===== config.mk =====
export PLATFORM = ihp-sg13g2
export DESIGN_NAME = datapath_mc
export DESIGN_NICKNAME = d
export VERILOG_FILES = /design/src/rtl/datapath_mc.sv
export SDC_FILE = /design/constraint.sdc
export NUM_CORES = 2
export LEC_CHECK = 0
export BUFFER_PORTS_ARGS = -buffer_cell sg13g2_buf_2
export CORE_UTILIZATION = 45
export CTS_CLUSTER_DIAMETER = 50
export CTS_CLUSTER_SIZE = 8
export DETAILED_ROUTE_END_ITERATION = 10
export GPL_ROUTABILITY_DRIVEN = 0
export PLACE_DENSITY = 0.59
export SLEW_MARGIN = 5
export SYNTH_ARGS = -nofsm -noshare
export SYNTH_HDL_FRONTEND = slang
export SYNTH_SLANG_ARGS = --single-unit

===== constraint.sdc =====
create_clock -name clk -period 44.5 [get_ports clk]
set_input_delay 4.45 -clock clk [delete_from_list [all_inputs] [get_ports clk]]
set_output_delay 4.45 -clock clk [all_outputs]
set_load 0.03 [all_outputs]

===== src/rtl/datapath_mc.sv =====
// Multi-cycle single-bus CPU datapath: register file, special registers, Z,
// a single-cycle ALU and an iterative signed MUL/DIV engine sharing one bus.
module datapath_mc #(
   parameter int DATA_W  = 32,
   parameter int NUM_GPR = 16
) (
   input  logic                 clk,
   input  logic                 reset,
   input  logic [NUM_GPR-1:0]   gpr_in,
   input  logic [NUM_GPR-1:0]   gpr_out,
   input  logic                 hi_in,
   input  logic                 lo_in,
   input  logic                 pc_in,
   input  logic                 ir_in,
   input  logic                 y_in,
   input  logic                 mar_in,
   input  logic                 hi_out,
   input  logic                 lo_out,
   input  logic                 pc_out,
   input  logic                 mdr_out,
   input  logic                 z_high_out,
   input  logic                 z_low_out,
   input  logic                 z_in,
   input  logic                 pc_inc,
   input  logic                 mdr_in,
   input  logic                 read,
   input  logic [DATA_W-1:0]    m_data_in,
   input  logic [3:0]           alu_op,
   input  logic                 alu_start,
   output logic                 alu_busy,
   output logic                 alu_done,
   output logic                 div_zero,
   output logic                 bus_err,
   output logic [DATA_W-1:0]    bus_data,
   output logic [DATA_W-1:0]    mar_addr,
   output logic [DATA_W-1:0]    ir_data
);

   // state | meaning
   // IDLE  | no iterative op; z_in and alu_start accepted
   // RUN   | MUL/DIV stepping, one bit per cycle (cnt 0..DATA_W-1)
   // DONE  | result in Z, alu_done pulse; a new start is accepted

   localparam int SHW  = $clog2(DATA_W);
   localparam int NSEL = NUM_GPR + 6;
   localparam logic [3:0] OP_MUL = 4'd11;
   localparam logic [3:0] OP_DIV = 4'd12;

   typedef enum logic [1:0] {ST_IDLE, ST_RUN, ST_DONE} state_t;

   state_t                state_q, state_d;
   logic [SHW-1:0]        cnt_q;
   logic [DATA_W-1:0]     gpr_q [NUM_GPR];
   logic [DATA_W-1:0]     pc_q, ir_q, y_q, mar_q, mdr_q, hi_q, lo_q;
   logic [2*DATA_W-1:0]   z_q;

   // ---------------- shared bus ----------------
   logic [NSEL-1:0]       drv_sel;
   logic [DATA_W-1:0]     bus_mux;

   assign drv_sel = {z_low_out, z_high_out, mdr_out, pc_out, lo_out, hi_out, gpr_out};

   always_comb begin
      bus_mux = '0;
      for (int i = 0; i < NUM_GPR; i++) begin
         if (gpr_out[i]) bus_mux = bus_mux | gpr_q[i];
      end
      if (hi_out)     bus_mux = bus_mux | hi_q;
      if (lo_out)     bus_mux = bus_mux | lo_q;
      if (pc_out)     bus_mux = bus_mux | pc_q;
      if (mdr_out)    bus_mux = bus_mux | mdr_q;
      if (z_high_out) bus_mux = bus_mux | z_q[2*DATA_W-1:DATA_W];
      if (z_low_out)  bus_mux = bus_mux | z_q[DATA_W-1:0];
   end

   // Clearing the lowest set bit leaves something only when two or more selects are set.
   assign bus_err  = |(drv_sel & (drv_sel - NSEL'(1)));
   assign bus_data = bus_err ? '0 : bus_mux;
   assign mar_addr = mar_q;
   assign ir_data  = ir_q;

   // ---------------- single-cycle ALU ----------------
   logic [DATA_W-1:0]     alu_a, alu_b, alu_res;
   logic [SHW-1:0]        sh, sh_inv;

   assign alu_a  = y_q;
   assign alu_b  = bus_data;
   assign sh     = alu_b[SHW-1:0];
   assign sh_inv = SHW'(0) - sh;

   always_comb begin
      alu_res = '0;
      case (alu_op)
         4'd0:    alu_res = alu_a + alu_b;
         4'd1:    alu_res = alu_a - alu_b;
         4'd2:    alu_res = alu_a & alu_b;
         4'd3:    alu_res = alu_a | alu_b;
         4'd4:    alu_res = alu_a >> sh;
         4'd5:    alu_res = DATA_W'($signed(alu_a) >>> sh);
         4'd6:    alu_res = alu_a << sh;
         4'd7:    alu_res = (alu_a >> sh) | (alu_a << sh_inv);
         4'd8:    alu_res = (alu_a << sh) | (alu_a >> sh_inv);
         4'd9:    alu_res = -alu_b;
         4'd10:   alu_res = ~alu_b;
         4'd13:   alu_res = alu_b;
         default: alu_res = '0;
      endcase
   end

   // ---------------- iterative MUL/DIV engine ----------------
   // acc holds {upper W+1, lower W}: product/multiplier for MUL, remainder/quotient for DIV.
   logic [2*DATA_W:0]     acc_q;
   logic [DATA_W-1:0]     opnd_q;
   logic                  is_div_q, neg_q_q, neg_r_q, dz_q, div_zero_q;

   logic                  op_iter, start_ok;
   logic [DATA_W-1:0]     mag_a, mag_b;
   logic [DATA_W:0]       mul_sum, rem_s;
   logic [2*DATA_W:0]     mul_next, div_next, step_next;
   logic [DATA_W-1:0]     q_mag, r_mag;
   logic [2*DATA_W-1:0]   prod, mul_res, div_res, fin_res;

   assign op_iter  = (alu_op == OP_MUL) || (alu_op == OP_DIV);
   assign start_ok = alu_start && op_iter && (state_q != ST_RUN);
   assign mag_a    = alu_a[DATA_W-1] ? -alu_a : alu_a;
   assign mag_b    = alu_b[DATA_W-1] ? -alu_b : alu_b;

   assign mul_sum  = acc_q[2*DATA_W:DATA_W] + {1'b0, (acc_q[0] ? opnd_q : {DATA_W{1'b0}})};
   assign mul_next = {1'b0, mul_sum, acc_q[DATA_W-1:1]};

   // Restoring division: shift in the next dividend bit, subtract when it fits.
   assign rem_s    = acc_q[2*DATA_W-1:DATA_W-1];
   assign div_next = (rem_s >= {1'b0, opnd_q}) ?
                     {rem_s - {1'b0, opnd_q}, acc_q[DATA_W-2:0], 1'b1} :
                     {rem_s, acc_q[DATA_W-2:0], 1'b0};

   assign step_next = is_div_q ? div_next : mul_next;

   assign prod    = step_next[2*DATA_W-1:0];
   assign mul_res = neg_q_q ? -prod : prod;
   assign q_mag   = step_next[DATA_W-1:0];
   assign r_mag   = step_next[2*DATA_W-1:DATA_W];
   assign div_res = {(neg_r_q ? -r_mag : r_mag), (neg_q_q ? -q_mag : q_mag)};
   assign fin_res = is_div_q ? div_res : mul_res;

   always_comb begin
      state_d  = state_q;
      alu_busy = 1'b0;
      alu_done = 1'b0;
      case (state_q)
         ST_IDLE: begin
            if (start_ok) state_d = ST_RUN;
         end
         ST_RUN: begin
            alu_busy = 1'b1;
            if (cnt_q == SHW'(DATA_W-1)) state_d = ST_DONE;
         end
         ST_DONE: begin
            alu_done = 1'b1;
            state_d  = start_ok ? ST_RUN : ST_IDLE;
         end
         default: state_d = ST_IDLE;
      endcase
   end

   assign div_zero = div_zero_q;

   always_ff @(posedge clk or posedge reset) begin
      if (reset) begin
         state_q    <= ST_IDLE;
         cnt_q      <= '0;
         acc_q      <= '0;
         opnd_q     <= '0;
         is_div_q   <= 1'b0;
         neg_q_q    <= 1'b0;
         neg_r_q    <= 1'b0;
         dz_q       <= 1'b0;
         div_zero_q <= 1'b0;
         z_q        <= '0;
      end else begin
         state_q <= state_d;
         if (start_ok) begin
            cnt_q    <= '0;
            is_div_q <= (alu_op == OP_DIV);
            neg_r_q  <= alu_a[DATA_W-1];
            dz_q     <= (alu_b == '0);
            if (alu_op == OP_DIV) begin
               acc_q      <= {{(DATA_W+1){1'b0}}, mag_a};
               opnd_q     <= mag_b;
               // A zero divisor yields an unsigned all-ones quotient, never negated.
               neg_q_q    <= (alu_a[DATA_W-1] ^ alu_b[DATA_W-1]) && (alu_b != '0);
               div_zero_q <= 1'b0;
            end else begin
               acc_q   <= {{(DATA_W+1){1'b0}}, mag_b};
               opnd_q  <= mag_a;
               neg_q_q <= alu_a[DATA_W-1] ^ alu_b[DATA_W-1];
            end
         end else if (state_q == ST_RUN) begin
            cnt_q <= cnt_q + SHW'(1);
            acc_q <= step_next;
            if (cnt_q == SHW'(DATA_W-1)) begin
               z_q <= fin_res;
               if (is_div_q && dz_q) div_zero_q <= 1'b1;
            end
         end
         if (z_in && !op_iter && (state_q != ST_RUN)) begin
            z_q <= {{DATA_W{1'b0}}, alu_res};
         end
      end
   end

   // ---------------- bus-loaded registers ----------------
   always_ff @(posedge clk or posedge reset) begin
      if (reset) begin
         for (int i = 0; i < NUM_GPR; i++) gpr_q[i] <= '0;
         pc_q  <= '0;
         ir_q  <= '0;
         y_q   <= '0;
         mar_q <= '0;
         mdr_q <= '0;
         hi_q  <= '0;
         lo_q  <= '0;
      end else begin
         for (int i = 0; i < NUM_GPR; i++) begin
            if (gpr_in[i]) gpr_q[i] <= bus_data;
         end
         if (hi_in)       hi_q  <= bus_data;
         if (lo_in)       lo_q  <= bus_data;
         if (ir_in)       ir_q  <= bus_data;
         if (y_in)        y_q   <= bus_data;
         if (mar_in)      mar_q <= bus_data;
         if (pc_in)       pc_q  <= bus_data;
         else if (pc_inc) pc_q  <= pc_q + DATA_W'(1);
         if (mdr_in)      mdr_q <= read ? m_data_in : bus_data;
      end
   end

endmodule

Yosys cells after proc, flatten, opt, wreduce, memory -nomap -nowiden
Index checks and enable logic that the tools add are counted.

Add/subtract/negate cells: 13. Order comparisons: 1. Equal/unequal tests: 21. Shift operators: 5. Muxes and demuxes: 58. Bitwise gates (word level): 28. Reductions and logical operators: 22.

Operators with widths (number): 32-bit 2-to-1 mux (33); 32-bit bitwise OR (24); 64-bit 2-to-1 mux (6); 32-bit case mux with 12 select lines (1); 65-bit 2-to-1 mux (4); 32-bit negation (4); 64-bit negation (1); 32-bit by 5-bit left shift with 32-bit output (2); 32-bit by 5-bit >> shifter with 32-bit output (2); 33-bit by 32-bit adder with 33-bit output (1); 33-bit by 32-bit >= comparator with 1-bit output (1); 33-bit by 32-bit subtractor with 33-bit output (1); 32-bit by 1-bit adder with 32-bit output (second input constant) (1); 32-bit adder (1); 32-bit AND (1); 32-bit logical NOT (1); 32-bit NOT (1); 32-bit nonzero test (1); 32-bit by 5-bit >>> shifter with 32-bit output (1); 32-bit subtractor (1); 4-bit equality test (second input constant) (6); 22-bit AND (1); 22-bit OR reduction (1); 22-bit by 1-bit subtractor with 22-bit output (second input constant) (1); other kinds (24) (51).

Bits in registers: 909. Bits of input ports: 87. Output and inout port bits: 100.

Depth between registers and ports, before layout
Depth after elaboration: 49. Gate-level depth with buffers: 35. Mapped depth without buffers: 24.

Least setup slack after synthesis
OpenSTA, ideal clock, no wires.

Kind: input -> output. Start: input port gpr_out[1]. End: output port bus_data[2]. Arrival: 6963 ps. Required time: 40050 ps. Path slack: 33087 ps. Stages on the path: 19. Path buffers: 11. Cell sequence: buf_4 -> nor4_2 -> and4_1 -> o21ai_1 -> a221oi_1 -> nand3_1 -> buf_4 -> nor2_1 -> buf_2 -> buf_1 -> nand2b_1 -> buf_1 -> inv_1 -> buf_1 -> buf_1 -> buf_1 -> buf_1 -> buf_1 -> buf_1.

Cells in the longest elaborated chain, start to end: 42. Elaborated cells between the ends (all ways): 45. Those cells by class: 1 x add/sub; 22 x mux; 21 x bitwise; 1 x reduce/logical.

RTL lines: start, declared (line 10) `input logic [NUM_GPR-1:0] gpr_out,`; 32-bit 2-to-1 mux (line 66) `if (gpr_out[i]) bus_mux = bus_mux | gpr_q[i];`; 32-bit bitwise OR (line 66); 32-bit 2-to-1 mux (line 66); 32-bit bitwise OR (line 66); 32-bit 2-to-1 mux (line 66); 32-bit bitwise OR (line 66); 32-bit 2-to-1 mux (line 66); 32-bit bitwise OR (line 66); (+26 left out); 32-bit 2-to-1 mux (line 70) `if (pc_out) bus_mux = bus_mux | pc_q;`; 32-bit bitwise OR (line 71) `if (mdr_out) bus_mux = bus_mux | mdr_q;`; 32-bit 2-to-1 mux (line 71); 32-bit bitwise OR (line 72) `if (z_high_out) bus_mux = bus_mux | z_q[2*DATA_W-1:DATA_W];`; 32-bit 2-to-1 mux (line 72); 32-bit bitwise OR (line 73) `if (z_low_out) bus_mux = bus_mux | z_q[DATA_W-1:0];`; 32-bit 2-to-1 mux (line 73); 32-bit 2-to-1 mux * (line 78) `assign bus_data = bus_err ? '0 : bus_mux;`; end, declared (line 34) `output logic [DATA_W-1:0] bus_data,`.

Every way passes the cells marked *; elsewhere a longest branch is shown, timed or not.

Final worst setup path
Start: input port gpr_out[5]. End: output port bus_data[22].

Cells in the longest elaborated chain, start to end: 34. Elaborated cells between the ends (all ways): 37. Those cells by class: 1 x add/sub; 18 x mux; 17 x bitwise; 1 x reduce/logical.

RTL lines (line): 32-bit 2-to-1 mux (66); 32-bit bitwise OR (66); 32-bit 2-to-1 mux (66); 32-bit bitwise OR (66); 32-bit 2-to-1 mux (66); 32-bit bitwise OR (66); 32-bit 2-to-1 mux (66); 32-bit bitwise OR (66); (+18 left out); 32-bit 2-to-1 mux (70); 32-bit bitwise OR (71); 32-bit 2-to-1 mux (71); 32-bit bitwise OR (72); 32-bit 2-to-1 mux (72); 32-bit bitwise OR (73); 32-bit 2-to-1 mux (73); 32-bit 2-to-1 mux * (78).

Marked as above.

==> results.md <==
- Routed Antenna Nets: 0
- Overflow after GRT: 0
- Total CTS buffers: 196
- Row count: 130
- DRC: 0
- First-pass GRT wire length: 484,700 um
- 1st-iter DRT viols: 5,082
- Die Width: 528.0 um
- Tmin final: 12.27 ns
- Port Buffers: 186
- Req. time, crit path: 40.05 ns
- Largest net degree at the start of global routing: 17
- Synthesized flop and latch total: 909
- Via count: 57,570
- Via-to-Cell Ratio: 7.697
- Router iterations before antenna repair: 5
- RSZ-0062 raised after global routing: false
- Crit Path Category: input port to output pin
- Total Wirelength: 348,000 um
- Slew headroom: 0.4246
- # diodes: 0
- Antenna violations before repair: 1
- Post-synth net total: 7,049
- Worst-margin pin slew: 1.443 ns
- Vias in the first global route: 56,010
- Core area: 242,000 um^2
- H-tree levels: 5
- DP Wirelength: 277,100 um
- Clock root buffer: buf_16
- PwrDens: 22.06 nW/um^2
- MaxCap Viol Count: 0
- Max-fanout violation count: 1
- Global Route Usage Sum: 0.1552
- Final Worst Setup Slack: 32.23 ns
- Crit start category: input port
- Max-slew violation count: 0
- Yosys cell types: 40
- Seq/Total Area, Yosys: 0.4073
- Setup TNS: 0 ns
- Total Die Area: 278,700 um^2
- Fin area: 121,000 um^2
- Clock-pin transition on the worst setup and hold timing paths: 0.02 ns
- Synth warn: 1
- Hold Crit Class: register to register
- Pwr Total: 0.002670 W
- CTS Hold Bufs: 0
- Length of routed Metal4 wiring: 32,170 um
- # Taps: 0
- VDD IR max: 0.0006063 V
- LEAKAGE: 8315 nW
- Starting Density: 0.4519
- Max clock buf depth: 4
- Final worst-path cycle share: 0.2757
- CTS tree: built
- Placed Area: 110,200 um^2
- Crit Path Max Fanout: 8
- Failing checks: max-fanout violations
- Ports: 187
- Crit end category: output pin
- Post-Syn Area per Cell: 15.71 um^2
- Fin nets: 7,472
- DIE HEIGHT: 528.0 um
- Clock sink count: 909
- Postcts setup bufs: 0
- Setup WS pre-CTS: 32.25 ns
- Fin. Hold Viols: 0
- WL Metal3: 160,500 um
- Layout area overhead: 10.68%
- Mapped Area: 109,400 um^2
- Outcome: complete, but fails checks
- Layout Cells excl Fill: 7,480
- Setup Viol. Count Final: 0
- Crit path DAT: 7.82 ns
- DP Cell Count: 7,187
- Final Skew: 0.02835 ns
- DRT Metal2 WL: 151,900 um
- Max Clock Freq: 81.51 MHz
- Share of cells above drive strength 1: 0.06711
- Skew-Pair Late Insertion Delay: 0.44 ns
- Drt wl/cell: 46.52 um
- Post-cts resize count: 0
- Cells after Synth: 6,962
- Main flop type after synthesis: dfrbpq_1
routing by layer:
layer	track usage	share of wire
Metal4	0.02344	0.092
Metal3	0.2601	0.46
Metal2	0.3427	0.44
Metal5	0.002954	0.0097
critical path, cell delays in order:
cell,delay (ns)
buf_2,0.11
nor4_2,0.23
and4_1,0.24
o21ai_1,0.06
a221oi_1,0.19
nand3_1,0.50
nor2_1,0.59
inv_2,0.21
buf_1,0.38
buf_1,0.21
buf_1,0.17
nor2_1,0.25
buf_2,0.19
layout make-up:
cell class              instances  area, um^2
repair buffers               1141        8618
inverters                     136       754.8
clock buffers                 236       10400
fillers                     13750      121000
clock inverters                57       415.5
flip-flops and latches        909       44530
multi-input cells            5001       56310
state kept, by name, summed over array words and instances, names as in the netlist:
register	count
gpr_q	512
acc_q	65
z_q	64
alu_a	32
hi_q	32
ir_data	32
lo_q	32
mar_addr	32
mdr_q	32
opnd_q	32
pc_q	32
cnt_q	5
state_q	2
div_zero	1
dz_q	1
is_div_q	1
neg_q_q	1
neg_r_q	1
worst paths after layout:
check                               endpoint  cells past startpoint        from  slack [ns]
worst max-delay path            bus_data[22]                     13  gpr_out[5]       32.23
worst min-delay path                cnt_q[3]                      2    cnt_q[3]        0.29
worst max register to register       z_q[31]                     20    mdr_q[0]       37.23
worst min register to register      cnt_q[3]                      2    cnt_q[3]        0.29
max in group asynchronous           is_div_q                     11       reset       37.53
min in group asynchronous          mdr_q[21]                      3       reset        4.74
Yosys cell counts, types with 9 or more instances:
master	n	share of area
buf_8	19	0.0041
nand3_1	185	0.015
a21o_1	42	0.0049
a221oi_1	96	0.013
nand2_1	597	0.040
mux2_1	875	0.15
and3_1	26	0.0030
and4_1	10	0.0013
mux4_1	20	0.0070
nor2_1	554	0.037
or2_1	52	0.0043
o21ai_1	569	0.047
or4_1	12	0.0016
nor4_2	16	0.0032
buf_4	71	0.0094
and2_1	89	0.0074
nor2b_1	50	0.0041
nand2b_1	98	0.0081
a22oi_1	449	0.045
xor2_1	99	0.013
nand4_1	112	0.011
inv_1	130	0.0065
dfrbpq_1	909	0.41
or3_1	19	0.0022
nand3b_1	17	0.0020
a21oi_1	503	0.042
buf_2	94	0.0078
nor3_1	163	0.014
nor4_1	43	0.0043
nor3_2	9	0.0013
xnor2_1	281	0.037
buf_1	729	0.048
report_power, final:
part / internal (W) / total, W / switching [W]
logic: 0.000127 / 0.000391 / 0.000264
clock network: 0.000754 / 0.00109 / 0.000326
registers: 0.00116 / 0.00119 / 0.0000318
metrics by stage:
stage / hold WS (ns) / utilization
after CTS: 0.2711 / 0.5001
after global placement: 0.2793 / 0.4554
final: 0.2941 / 0.5001
after floorplan: 0.2626 / -
after global routing: 0.2997 / 0.5001
after detailed placement: 0.2823 / 0.4554
placed cells by master (no fill, tap or decap), drive strengths merged, types with 51 or more instances in the layout:
master,instances
a221oi,96
nor3,172
buf,1377
nand2,600
and2,90
nand3,185
a21oi,511
dfrbpq,909
mux2,875
nor4,59
xor2,99
nand4,112
nor2b,51
a22oi,449
nand2b,98
or2,52
xnor2,281
o21ai,569
nor2,556
inv,193
cells by family after synthesis:
| family | share of synthesized area |
|---|---|
| buffers and inverters | 0.07786 |
| flip-flops | 0.4073 |
| multiplexers | 0.1522 |
| XOR/XNOR | 0.05045 |
| AO/OA/AOI/OAI | 0.1522 |
| AND/OR/NAND/NOR | 0.1601 |
(Power assumes the default switching activity.)
